**config.mk**
```make
export PLATFORM = ihp-sg13g2
export DESIGN_NAME = vga_timing_gen
export DESIGN_NICKNAME = d
export VERILOG_FILES = /design/src/rtl/vga_timing_gen.sv
export SDC_FILE = /design/constraint.sdc
export NUM_CORES = 1
export LEC_CHECK = 0
export BUFFER_PORTS_ARGS = -buffer_cell sg13g2_buf_2
export CAP_MARGIN = 5
export CORE_AREA = 20 20 123 126
export CTS_CLUSTER_DIAMETER = 150
export DETAILED_ROUTE_END_ITERATION = 6
export DIE_AREA = 0 0 143 146
export HOLD_SLACK_MARGIN = 0.02
export PLACE_DENSITY = 0.49
export SYNTH_ARGS = -nofsm -noshare
export SYNTH_HDL_FRONTEND = slang
export SYNTH_SLANG_ARGS = --single-unit
```
**constraint.sdc**
```tcl
create_clock -name pixel_clk -period 2.1 [get_ports pixel_clk]
set_clock_uncertainty 0.1 [all_clocks]
set_input_delay 0.525 -clock pixel_clk [delete_from_list [all_inputs] [get_ports pixel_clk]]
set_output_delay 0.525 -clock pixel_clk [all_outputs]
set_load 0.02 [all_outputs]
```
**src/rtl/vga_timing_gen.sv**
```systemverilog
// VGA raster timing: pixel-enable divider, h/v position counters, registered blank and syncs.
// Define VGA_TIMING_FRAME_TICK_EN to add the frame_tick / frame_count outputs.
module vga_timing_gen #(
   parameter int H_VISIBLE = 640,
   parameter int H_FRONT   = 16,
   parameter int H_SYNC    = 96,
   parameter int H_BACK    = 48,
   parameter int V_VISIBLE = 480,
   parameter int V_FRONT   = 10,
   parameter int V_SYNC    = 2,
   parameter int V_BACK    = 33,
   parameter int CLK_DIV   = 2
) (
   input  logic        pixel_clk,
   input  logic        reset,
   output logic        count,
   output logic [10:0] hcounter,
   output logic [10:0] vcounter,
   output logic        blank,
   output logic        hsync,
   output logic        vsync
`ifdef VGA_TIMING_FRAME_TICK_EN
   ,
   output logic        frame_tick,
   output logic [7:0]  frame_count
`endif
);

   localparam int H_TOTAL = H_VISIBLE + H_FRONT + H_SYNC + H_BACK;
   localparam int V_TOTAL = V_VISIBLE + V_FRONT + V_SYNC + V_BACK;

   localparam logic [10:0] H_VIS        = 11'(H_VISIBLE);
   localparam logic [10:0] H_SYNC_START = 11'(H_VISIBLE + H_FRONT);
   localparam logic [10:0] H_SYNC_END   = 11'(H_VISIBLE + H_FRONT + H_SYNC);
   localparam logic [10:0] H_LAST       = 11'(H_TOTAL - 1);
   localparam logic [10:0] V_VIS        = 11'(V_VISIBLE);
   localparam logic [10:0] V_SYNC_START = 11'(V_VISIBLE + V_FRONT);
   localparam logic [10:0] V_SYNC_END   = 11'(V_VISIBLE + V_FRONT + V_SYNC);
   localparam logic [10:0] V_LAST       = 11'(V_TOTAL - 1);
   localparam logic [3:0]  DIV_LAST     = 4'(CLK_DIV - 1);

   typedef enum logic [1:0] {H_ST_ACTIVE, H_ST_FRONT, H_ST_SYNC, H_ST_BACK} h_state_t;
   typedef enum logic [1:0] {V_ST_ACTIVE, V_ST_FRONT, V_ST_SYNC, V_ST_BACK} v_state_t;

   logic [3:0]  div_cnt_q, div_cnt_d;
   logic        count_q, count_d;
   logic [10:0] hcounter_q, hcounter_d;
   logic [10:0] vcounter_q, vcounter_d;
   logic        blank_q, blank_d;
   logic        hsync_q, hsync_d;
   logic        vsync_q, vsync_d;
   h_state_t    h_state_q, h_state_d;
   v_state_t    v_state_q, v_state_d;

   always_comb begin
      div_cnt_d  = (div_cnt_q == DIV_LAST) ? 4'd0 : div_cnt_q + 4'd1;
      count_d    = (div_cnt_q == DIV_LAST);
      hcounter_d = hcounter_q;
      vcounter_d = vcounter_q;
      h_state_d  = h_state_q;
      v_state_d  = v_state_q;

      // Region boundaries are detected on the next counter value so the
      // registered flags line up with the position they describe; every
      // porch and sync width is assumed to be at least one.
      if (count_q) begin
         if (hcounter_q == H_LAST) begin
            hcounter_d = 11'd0;
            vcounter_d = (vcounter_q == V_LAST) ? 11'd0 : vcounter_q + 11'd1;
            case (v_state_q)
               V_ST_ACTIVE: if (vcounter_d == V_VIS)        v_state_d = V_ST_FRONT;
               V_ST_FRONT:  if (vcounter_d == V_SYNC_START) v_state_d = V_ST_SYNC;
               V_ST_SYNC:   if (vcounter_d == V_SYNC_END)   v_state_d = V_ST_BACK;
               V_ST_BACK:   if (vcounter_d == 11'd0)        v_state_d = V_ST_ACTIVE;
               default:                                     v_state_d = V_ST_ACTIVE;
            endcase
         end else begin
            hcounter_d = hcounter_q + 11'd1;
         end
         case (h_state_q)
            H_ST_ACTIVE: if (hcounter_d == H_VIS)        h_state_d = H_ST_FRONT;
            H_ST_FRONT:  if (hcounter_d == H_SYNC_START) h_state_d = H_ST_SYNC;
            H_ST_SYNC:   if (hcounter_d == H_SYNC_END)   h_state_d = H_ST_BACK;
            H_ST_BACK:   if (hcounter_d == 11'd0)        h_state_d = H_ST_ACTIVE;
            default:                                     h_state_d = H_ST_ACTIVE;
         endcase
      end

      blank_d = (h_state_d != H_ST_ACTIVE) || (v_state_d != V_ST_ACTIVE);
      hsync_d = (h_state_d != H_ST_SYNC);
      vsync_d = (v_state_d != V_ST_SYNC);
   end

   always_ff @(posedge pixel_clk) begin
      if (reset) begin
         div_cnt_q  <= 4'd0;
         count_q    <= 1'b0;
         hcounter_q <= 11'd0;
         vcounter_q <= 11'd0;
         blank_q    <= 1'b0;
         hsync_q    <= 1'b1;
         vsync_q    <= 1'b1;
         h_state_q  <= H_ST_ACTIVE;
         v_state_q  <= V_ST_ACTIVE;
      end else begin
         div_cnt_q  <= div_cnt_d;
         count_q    <= count_d;
         hcounter_q <= hcounter_d;
         vcounter_q <= vcounter_d;
         blank_q    <= blank_d;
         hsync_q    <= hsync_d;
         vsync_q    <= vsync_d;
         h_state_q  <= h_state_d;
         v_state_q  <= v_state_d;
      end
   end

   assign count    = count_q;
   assign hcounter = hcounter_q;
   assign vcounter = vcounter_q;
   assign blank    = blank_q;
   assign hsync    = hsync_q;
   assign vsync    = vsync_q;

`ifdef VGA_TIMING_FRAME_TICK_EN
   logic       frame_tick_q, frame_tick_d;
   logic [7:0] frame_count_q, frame_count_d;

   // The tick is registered from next-cycle values so it coincides with the
   // last pixel's count strobe rather than trailing it.
   always_comb begin
      frame_tick_d  = count_d && (hcounter_d == H_LAST) && (vcounter_d == V_LAST);
      frame_count_d = frame_tick_q ? frame_count_q + 8'd1 : frame_count_q;
   end

   always_ff @(posedge pixel_clk) begin
      if (reset) begin
         frame_tick_q  <= 1'b0;
         frame_count_q <= 8'd0;
      end else begin
         frame_tick_q  <= frame_tick_d;
         frame_count_q <= frame_count_d;
      end
   end

   assign frame_tick  = frame_tick_q;
   assign frame_count = frame_count_q;
`endif

endmodule
```
==> results of run 1 <==
==> cell type report <==
type                       instances  area [um^2]  share of cell area
sequential                        34         1670               0.410
multi-input combinational        164         1610               0.398
timing repair buffer              38          325              0.0800
tie                               34          247              0.0608
clock buffer                       9          131              0.0322
inverter                           8         43.5              0.0107
clock inverter                     6         32.7             0.00805
==> cell usage in the layout, fill, tap and decap left out, drive strengths merged, types with 2 or more instances in the layout <==
cell    count
or2         2
nor2       35
a21oi       6
buf        47
xor2       10
dfrbpq     34
and3        6
and2        7
nor4        5
nor2b       4
a22oi       4
a221oi      4
a21o        3
nand3b      3
nor3        7
xnor2       8
nand2      22
and4        2
nand4       6
o21ai       7
inv        14
nand2b      7
nand3      13
tiehi      34
==> metal layers <==
metal	global-route usage	vias to the layer above	share of wire
Metal5	0	-	0
Metal4	0	0	0.013
Metal3	0.0743	15	0.46
Metal2	0.0977	675	0.52
Metal1	-	879	-
==> report_power, final <==
| part | total [W] | internal, W | switching, W |
|---|---|---|---|
| clock network | 0.000325 | 0.000165 | 0.000160 |
| registers | 0.000886 | 0.000881 | 0.00000549 |
| logic | 0.0000333 | 0.0000108 | 0.0000225 |
| total | 0.00124 | 0.00106 | 0.000188 |
==> metrics by stage <==
| stage | instances | setup WS [ns] | hold slack, ns | utilization |
|---|---|---|---|---|
| 6_report | 293 | 0.411 | 0.190 | 0.387 |
| 3_3_place_gp | 278 | 0.402 | 0.178 | 0.372 |
| 5_1_grt | 293 | 0.271 | 0.208 | 0.387 |
| 4_1_cts | 293 | 0.376 | 0.196 | 0.387 |
| 3_5_place_dp | 278 | 0.416 | 0.185 | 0.372 |
| 2_1_floorplan | 248 | 0.464 | 0.165 | - |
==> worst paths after layout <==
path,end,startpoint,slack [ns],cells past startpoint
max,blank,hcounter[0],0.41,8
min,count,div_cnt_q[3],0.19,1
max reg2reg,blank,hcounter[0],0.41,8
min reg2reg,count,div_cnt_q[3],0.19,1
==> state kept, by name, indices dropped and copies added (netlist names) <==
register / count
hcounter: 11
h_state_q: 2
div_cnt_q: 4
v_state_q: 2
vcounter: 11
count: 1
blank: 1
vsync: 1
hsync: 1
==> critical path: cells and delay by family (launching register included) <==
| family | cells | cell delay (ns) |
|---|---|---|
| and+or+nand+nor | 5 | 0.72 |
| buffers and inverters | 2 | 0.41 |
| DFF | 1 | 0.24 |
| AOI/OAI and AO/OA | 1 | 0.10 |
==> kinds of logic (layout without fill, tap and decap cells) <==
logic type | count (synthesis) | in the layout | share of synthesized area
DFF | 34 | 34 | 0.490
buffers and inverters | 16 | 61 | 0.0321
other | 1 | 34 | 0.00214
AOI/OAI and AO/OA | 24 | 24 | 0.0758
xor gates and xnor gates | 18 | 18 | 0.0769
and+or+nand+nor | 121 | 121 | 0.317
muxes | 1 | 1 | 0.00534
==> impl_metrics.csv, run 1 <==
group,metric,value,unit
run_status,status,"complete, no violations",
place,io_buffers,27,
synth,syn_area_per_cell,15.8,um^2
clocking,clock_latency,0.23,ns
global_routing,antenna_found_initial,0,
synth,synth-seq-cells,34,
place,gp_congestion,0.493,
global_routing,grt_pass1_vias,1602,
cells_and_area,fill_cells,680,
critical_path,crit_slowest_cell,"dfrbpq_1",
sta,setup_viol,0,
job,max_cap_violations,0,
clocking,postCtsSetupRepairBufs,0,
sta,tns,0,ns
global_routing,grt_overflow_total,0,
global_routing,grt_pass1_wl,9.88,mm
sta,max_slew_margin,0.863,
synth,synth_area,3400,um^2
sta,min_period,1.69,ns
synth,synth.yosys.warnings,1,
floorplan,io_pins,28,
synth,synth_top_area_share,0.490,
detailed_routing,postRouteAntennaNets,0,
synth,yosys.area.top_type,"dfrbpq_1",
critical_path,worstSetupPathType,"reg -> reg",
sta,slew_violations,0,
critical_path,cp_slowest_stage_delay,0.24,ns
floorplan,core_area,10500,um^2
synth,ys.flop_type,"dfrbpq_1",
clocking,cts_hold_repair.buffers,0,
floorplan,num_rows,27,
clocking,path_clk_slew,0.04,ns
sta,rsz0062_at_grt,"no",
critical_path,required,2.10,ns
synth,synth_commonest_cells,"nor2_1, dfrbpq_1, nand2_1",
clocking,clock_sinks,34,
critical_path,critical_path.cell_chain,"nand4_1, nor4_2, buf_1, buf_1, and2_1, a221oi_1, nand4_1, nor2b_1",
synth,synth_area_leaders,"dfrbpq_1, nor2_1, nand2_1",
cells_and_area,drive_above_1_share,0.126,
synth,seq_area_frac_synth,0.490,
place,place_area,3900,um^2
critical_path,crit_fanout,8,
power,leakagePower,410,nW
floorplan,die-height,146,um
floorplan,dieArea,20900,um^2
synth,yosysMostFrequentCell,"nor2_1",
global_routing,grt_usage,0.0425,
detailed_routing,drcViolationCount,0,
detailed_routing,num_vias,1569,
detailed_routing,wl_metal4,78,um
detailed_routing,firstDrtPassIters,4,
sta,fmax,592,MHz
place,dp_hpwl,4.66,mm
critical_path,cp-start-kind,"flop",
min_path,holdCritPathClass,"reg -> reg",
detailed_routing,vias_per_cell,5.35,
clocking,htreeDepth,3,
floorplan,tap-cell-count,0,
power,ir_worst_vdd,2980,uV
sta,worst_pin_slew,0.343,ns
sta,drv_fanout,0,
clocking,cts.path.max_buffers,2,
critical_path,end_kind,"flop",
critical_path,arrival,1.68,ns
cells_and_area,diodes,0,
detailed_routing,drtIter0Drc,50,
cells_and_area,final_area,4060,um^2
floorplan,die_w,143,um
clocking,cts_resized,0,
synth,synthCells,215,
clocking,cts_tree,"built",
detailed_routing,metal2_length,3.20,mm
sta,fin_crit_sh,0.804,
detailed_routing,post_drt_wl_per_cell,20.9,um
cells_and_area,area_delta_synth_final,19.5,%
floorplan,start_util,0.324,
detailed_routing,routed_wl,6.11,mm
clocking,cts_root_buffer,"buf_4",
power,power.total,0.00124,W
cells_and_area,nNetsFinal,291,
sta,hold_violations,0,
clocking,cts_buffers,9,
detailed_routing,wl_metal3,2.83,mm
global_routing,grt_max_degree,9,
power,power.density,307,nW/um^2
synth,synth.distinct_cells,29,
No activity file was read; power rests on OpenSTA's default activity.
==> run 2, diff against run 1 <==
==> constraint.sdc (replaced) <==
create_clock -name pixel_clk -period 1.6 [get_ports pixel_clk]
set_clock_uncertainty 0.1 [all_clocks]
set_input_delay 0.4 -clock pixel_clk [delete_from_list [all_inputs] [get_ports pixel_clk]]
set_output_delay 0.4 -clock pixel_clk [all_outputs]
set_load 0.02 [all_outputs]
==> run 2 against run 1 <==
  * Routed wire length increased by 5.2%
  * Count of clock-buffer cells in the layout increased by 1
  * Core utilization increased by 2.5 points
  * Fmax increased by 14%
  * Critical path type unchanged
  * Sequential share of layout area decreased by 2.3 points
==> impl_metrics.csv, run 2 (synthesized netlist as in run 1, its figures left out) <==
group,metric,value,unit
sta,min_period,1.48,ns
detailed_routing,vias_per_cell,5.12,
cells_and_area,drive_above_1_share,0.142,
critical_path,crit_slowest_cell,"or4_1",
cells_and_area,final_area,4320,um^2
detailed_routing,routed_wl,6.43,mm
sta,setup_ws,0.120,ns
sta,fmax,675,MHz
critical_path,arrival,1.48,ns
detailed_routing,wl_metal3,3.02,mm
power,ir_worst_vdd,1470,uV
sta,max_slew_margin,0.921,
global_routing,grt_pass1_wl,10.6,mm
detailed_routing,firstDrtPassIters,4,
clocking,cts_hold_repair.buffers,0,
clocking,htreeDepth,3,
critical_path,crit_family,"simple AND/OR/NAND/NOR gates",
floorplan,die-height,146,um
critical_path,worstSetupPathType,"reg -> reg",
power,leakagePower,393,nW
critical_path,r2r-start,"hcounter[5]",
floorplan,dieArea,20900,um^2
place,place_area,4110,um^2
min_path,hold_start,"div_cnt_q[3]",
job,max_cap_violations,0,
floorplan,core_area,10500,um^2
critical_path,startpoint,"hcounter[5]",
sta,whs,0.197,ns
critical_path,critical_path.cell_chain,"or4_1, nor4_2, buf_2, buf_1, and2_1, a221oi_1, nand4_1, nor2b_1",
power,power.density,382,nW/um^2
clocking,cts_buffers,9,
power,power.total,0.00165,W
cells_and_area,nNetsFinal,320,
detailed_routing,postRouteAntennaNets,0,
critical_path,crit_buf_inv,2,
clocking,clock_sinks,34,
run_status,status,"complete, no violations",
cells_and_area,final_cell_mix,"buf_1, nor2_1, tiehi, dfrbpq_1, buf_2",
min_path,hold_depth,1,
floorplan,die_w,143,um
critical_path,ff2ff_setup_slack,0.12,ns
sta,fin_crit_sh,0.925,
place,io_buffers,27,
detailed_routing,drtIter0Drc,76,
detailed_routing,post_drt_wl_per_cell,19.9,um
critical_path,ff2ff_path_depth,8,
cells_and_area,diodes,0,
critical_path,r2r-end,"blank",
floorplan,tap-cell-count,0,
detailed_routing,num_vias,1654,
clocking,cts.path.max_buffers,2,
detailed_routing,drcViolationCount,0,
place,gp_congestion,0.492,
floorplan,io_pins,28,
clocking,cts_tree,"built",
global_routing,grt_usage,0.0457,
place,dp_hpwl,5.09,mm
global_routing,grt_max_degree,9,
global_routing,antenna_found_initial,0,
global_routing,grt_overflow_total,0,
min_path,min_to,"count",
sta,slew_violations,0,
critical_path,end_kind,"flop",
sta,tns,0,ns
sta,worst_pin_slew,0.197,ns
detailed_routing,metal2_length,3.34,mm
clocking,path_clk_slew,0.05,ns
detailed_routing,wl_metal4,76,um
sta,hold_violations,0,
critical_path,cp_slowest_stage_delay,0.26,ns
critical_path,cp-start-kind,"flop",
sta,drv_fanout,0,
min_path,holdCritPathClass,"reg -> reg",
critical_path,crit_fanout,7,
sta,rsz0062_at_grt,"no",
clocking,cts_root_buffer,"buf_4",
floorplan,num_rows,27,
clocking,clock_latency,0.23,ns
sta,setup_viol,0,
floorplan,start_util,0.324,
critical_path,required,1.60,ns
global_routing,grt_pass1_vias,1785,
cells_and_area,area_delta_synth_final,27.1,%
cells_and_area,layout_commonest_cell,"buf_1",
place,dp_slack,0.0684,ns
run 2: cell type report:
type	instances	area, um^2
clock buffer	10	138
clock inverter	6	32.7
fill	697	6170
inverter	8	43.5
multi-input combinational	164	1640
sequential	34	1670
tie	34	247
timing repair buffer	67	546
run 2: worst max path at each step:
stage / to / slack [ns] / cells past startpoint
after floorplan: blank / -0.03 / 8
after global placement: blank / 0.13 / 7
after detailed placement: blank / 0.07 / 7
after CTS: blank / 0.05 / 7
after global routing: blank / 0.003 / 8
final: blank / 0.12 / 8
run 2: metal layers:
metal	vias up	global-route usage	share of wire
Metal5	-	0	0
Metal4	0	0	0.012
Metal3	16	0.0768	0.47
Metal2	698	0.109	0.52
Metal1	940	-	-
run 2: stage by stage:
| step | util | instances |
|---|---|---|
| final | 0.412 | 323 |
| after global routing | 0.412 | 323 |
| after CTS | 0.408 | 321 |
| after detailed placement | 0.392 | 305 |
| after global placement | 0.392 | 305 |
| after floorplan | - | 248 |
run 2: repair_timing:
item,CTS,global route
setup buffers,0,2
gates resized for setup,0,3
endpoints found under the setup margin,0,3
run 2: where the power goes:
part	internal (W)	switching [W]
logic	0.0000165	0.0000334
clock network	0.000224	0.000215
registers	0.00116	0.00000460
total	0.00140	0.000253
==> run 3, diff against run 2 <==
--- a/config.mk
+++ b/config.mk
@@ -5,14 +5,15 @@
 export SDC_FILE = /design/constraint.sdc
 export NUM_CORES = 1
 export LEC_CHECK = 0
-export BUFFER_PORTS_ARGS = -buffer_cell sg13g2_buf_2
 export CAP_MARGIN = 5
 export CORE_AREA = 20 20 123 126
 export CTS_CLUSTER_DIAMETER = 150
 export DETAILED_ROUTE_END_ITERATION = 6
 export DIE_AREA = 0 0 143 146
+export DONT_BUFFER_PORTS = 1
 export HOLD_SLACK_MARGIN = 0.02
-export PLACE_DENSITY = 0.49
+export PLACE_DENSITY = 0.46
+export RECOVER_POWER = 100
 export SYNTH_ARGS = -nofsm -noshare
 export SYNTH_HDL_FRONTEND = slang
 export SYNTH_SLANG_ARGS = --single-unit
==> run 3 against run 2 <==
  * Count of clock-buffer cells in the layout fell by 1
  * Sequential share of layout area is 2.4 points higher
  * Sequential power is essentially flat
  * Non-clock buffer count shrank 25
  * Combinational power shrank 41%
==> impl_metrics.csv, run 3 (synthesized netlist as in run 1, its figures left out) <==
group,metric,value,unit
run_status,status,"complete, no violations",
critical_path,arrival,1.50,ns
detailed_routing,wl_metal3,2.98,mm
min_path,min_to,"vcounter[0]",
job,max_cap_violations,0,
min_path,holdCritPathClass,"in -> reg",
floorplan,die-height,146,um
critical_path,r2r-start,"hcounter[6]",
power,power.total,0.00162,W
clocking,cts_root_buffer,"buf_4",
sta,tns,0,ns
critical_path,r2r-end,"blank",
clocking,htreeDepth,3,
floorplan,core_area,10500,um^2
clocking,cts_hold_repair.buffers,0,
detailed_routing,top_layer_used,"Metal4",
critical_path,ff2ff_setup_slack,0.11,ns
cells_and_area,layout_commonest_cell,"buf_1",
clocking,clock_sinks,34,
critical_path,startpoint,"hcounter[6]",
sta,worst_pin_slew,0.233,ns
global_routing,grt_pass1_wl,10.2,mm
clocking,cts.path.max_buffers,2,
place,dp_hpwl,4.91,mm
detailed_routing,postRouteAntennaNets,0,
clocking,path_clk_slew,0.04,ns
sta,min_period,1.49,ns
place,place_area,3880,um^2
detailed_routing,drcViolationCount,0,
clocking,clock_latency,0.23,ns
cells_and_area,nNetsFinal,295,
critical_path,crit_fanout,8,
global_routing,grt_usage,0.0450,
cells_and_area,final_cell_mix,"buf_1, nor2_1, tiehi, dfrbpq_1, nand2_1",
place,gp_congestion,0.493,
sta,fin_crit_sh,0.930,
global_routing,grt_pass1_vias,1622,
global_routing,grt_overflow_total,0,
floorplan,dieArea,20900,um^2
power,leakagePower,407,nW
clocking,cts_buffers,9,
sta,setup_ws,0.113,ns
sta,slew_violations,0,
sta,hold_violations,0,
sta,fmax,672,MHz
min_path,hold_depth,1,
floorplan,io_pins,28,
detailed_routing,drtIter0Drc,80,
sta,rsz0062_at_grt,"no",
place,io_buffers,0,
sta,whs,0.122,ns
critical_path,ff2ff_path_depth,8,
detailed_routing,metal2_length,3.32,mm
cells_and_area,area_delta_synth_final,19.6,%
global_routing,grt_max_degree,33,
detailed_routing,wl_metal4,60,um
sta,drv_fanout,0,
floorplan,start_util,0.324,
sta,setup_viol,0,
min_path,hold_start,"reset",
detailed_routing,post_drt_wl_per_cell,21.4,um
critical_path,end_kind,"flop",
place,dp_slack,0.0614,ns
floorplan,die_w,143,um
detailed_routing,firstDrtPassIters,4,
cells_and_area,diodes,0,
global_routing,antenna_found_initial,0,
floorplan,tap-cell-count,0,
floorplan,num_rows,27,
power,power.density,400,nW/um^2
sta,max_slew_margin,0.907,
detailed_routing,vias_per_cell,5.33,
clocking,cts_tree,"built",
critical_path,worstSetupPathType,"reg -> reg",
power,ir_worst_vdd,3210,uV
cells_and_area,drive_above_1_share,0.0572,
critical_path,cp-start-kind,"flop",
cells_and_area,final_area,4060,um^2
detailed_routing,routed_wl,6.35,mm
critical_path,required,1.61,ns
detailed_routing,num_vias,1584,
## run 3: changes by cell type in the layout (fill, tap and decap cells not counted)
| cell | previous run | this run |
|---|---|---|
| buf_2 | 29 | 2 |
| buf_1 | 38 | 40 |
| buf_4 | 10 | 9 |
| nor4_1 | 2 | 3 |
| nor4_2 | 3 | 2 |
## run 3: critical path: stages (launching register included)
cell and delay, ns:
dfrbpq_2 0.19, buf_1 0.20, nand3_1 0.16, nor3_1 0.16, a21o_1 0.12, nand3_1 0.09
a22oi_1 0.15, nand4_1 0.13, nor2b_1 0.09
## run 3: layout make-up
class | count | area [um^2]
Timing Repair Buffer | 42 | 308
Tie cell | 34 | 247
Clock inverter | 6 | 32.7
Multi-Input combinational cell | 164 | 1630
Clock buffer | 9 | 131
Sequential cell | 34 | 1670
Fill cell | 698 | 6420
Inverter | 8 | 43.5
## run 3: repair_timing
item / CTS / global route
gates resized for setup: 0 / 4
setup buffers: 0 / 1
endpoints found under the setup margin: 0 / 4
## run 3: per-layer routing
layer / global-route usage / vias up
Metal1: - / 891
Metal2: 0.105 / 678
Metal3: 0.0773 / 15
Metal4: 0 / 0
Metal5: 0 / -
## run 3: worst max path at each step
stage               slack [ns]    end  cells past startpoint
finish                    0.11  blank                      8
global route             0.004  blank                      8
CTS                       0.03  blank                      7
detailed placement        0.06  blank                      7
global placement          0.09  blank                      7
floorplan                -0.03  blank                      8
## run 3: per-stage QoR
step / instances / utilization
after floorplan: 248 / -
after global placement: 281 / 0.370
after detailed placement: 281 / 0.370
after CTS: 296 / 0.385
after global routing: 297 / 0.388
final: 297 / 0.388
## run 3: power breakdown
part	switching, W	internal [W]	total, W
registers	0.00000824	0.00116	0.00116
logic	0.0000200	0.00000911	0.0000292
clock network	0.000212	0.000217	0.000429
total	0.000240	0.00138	0.00162
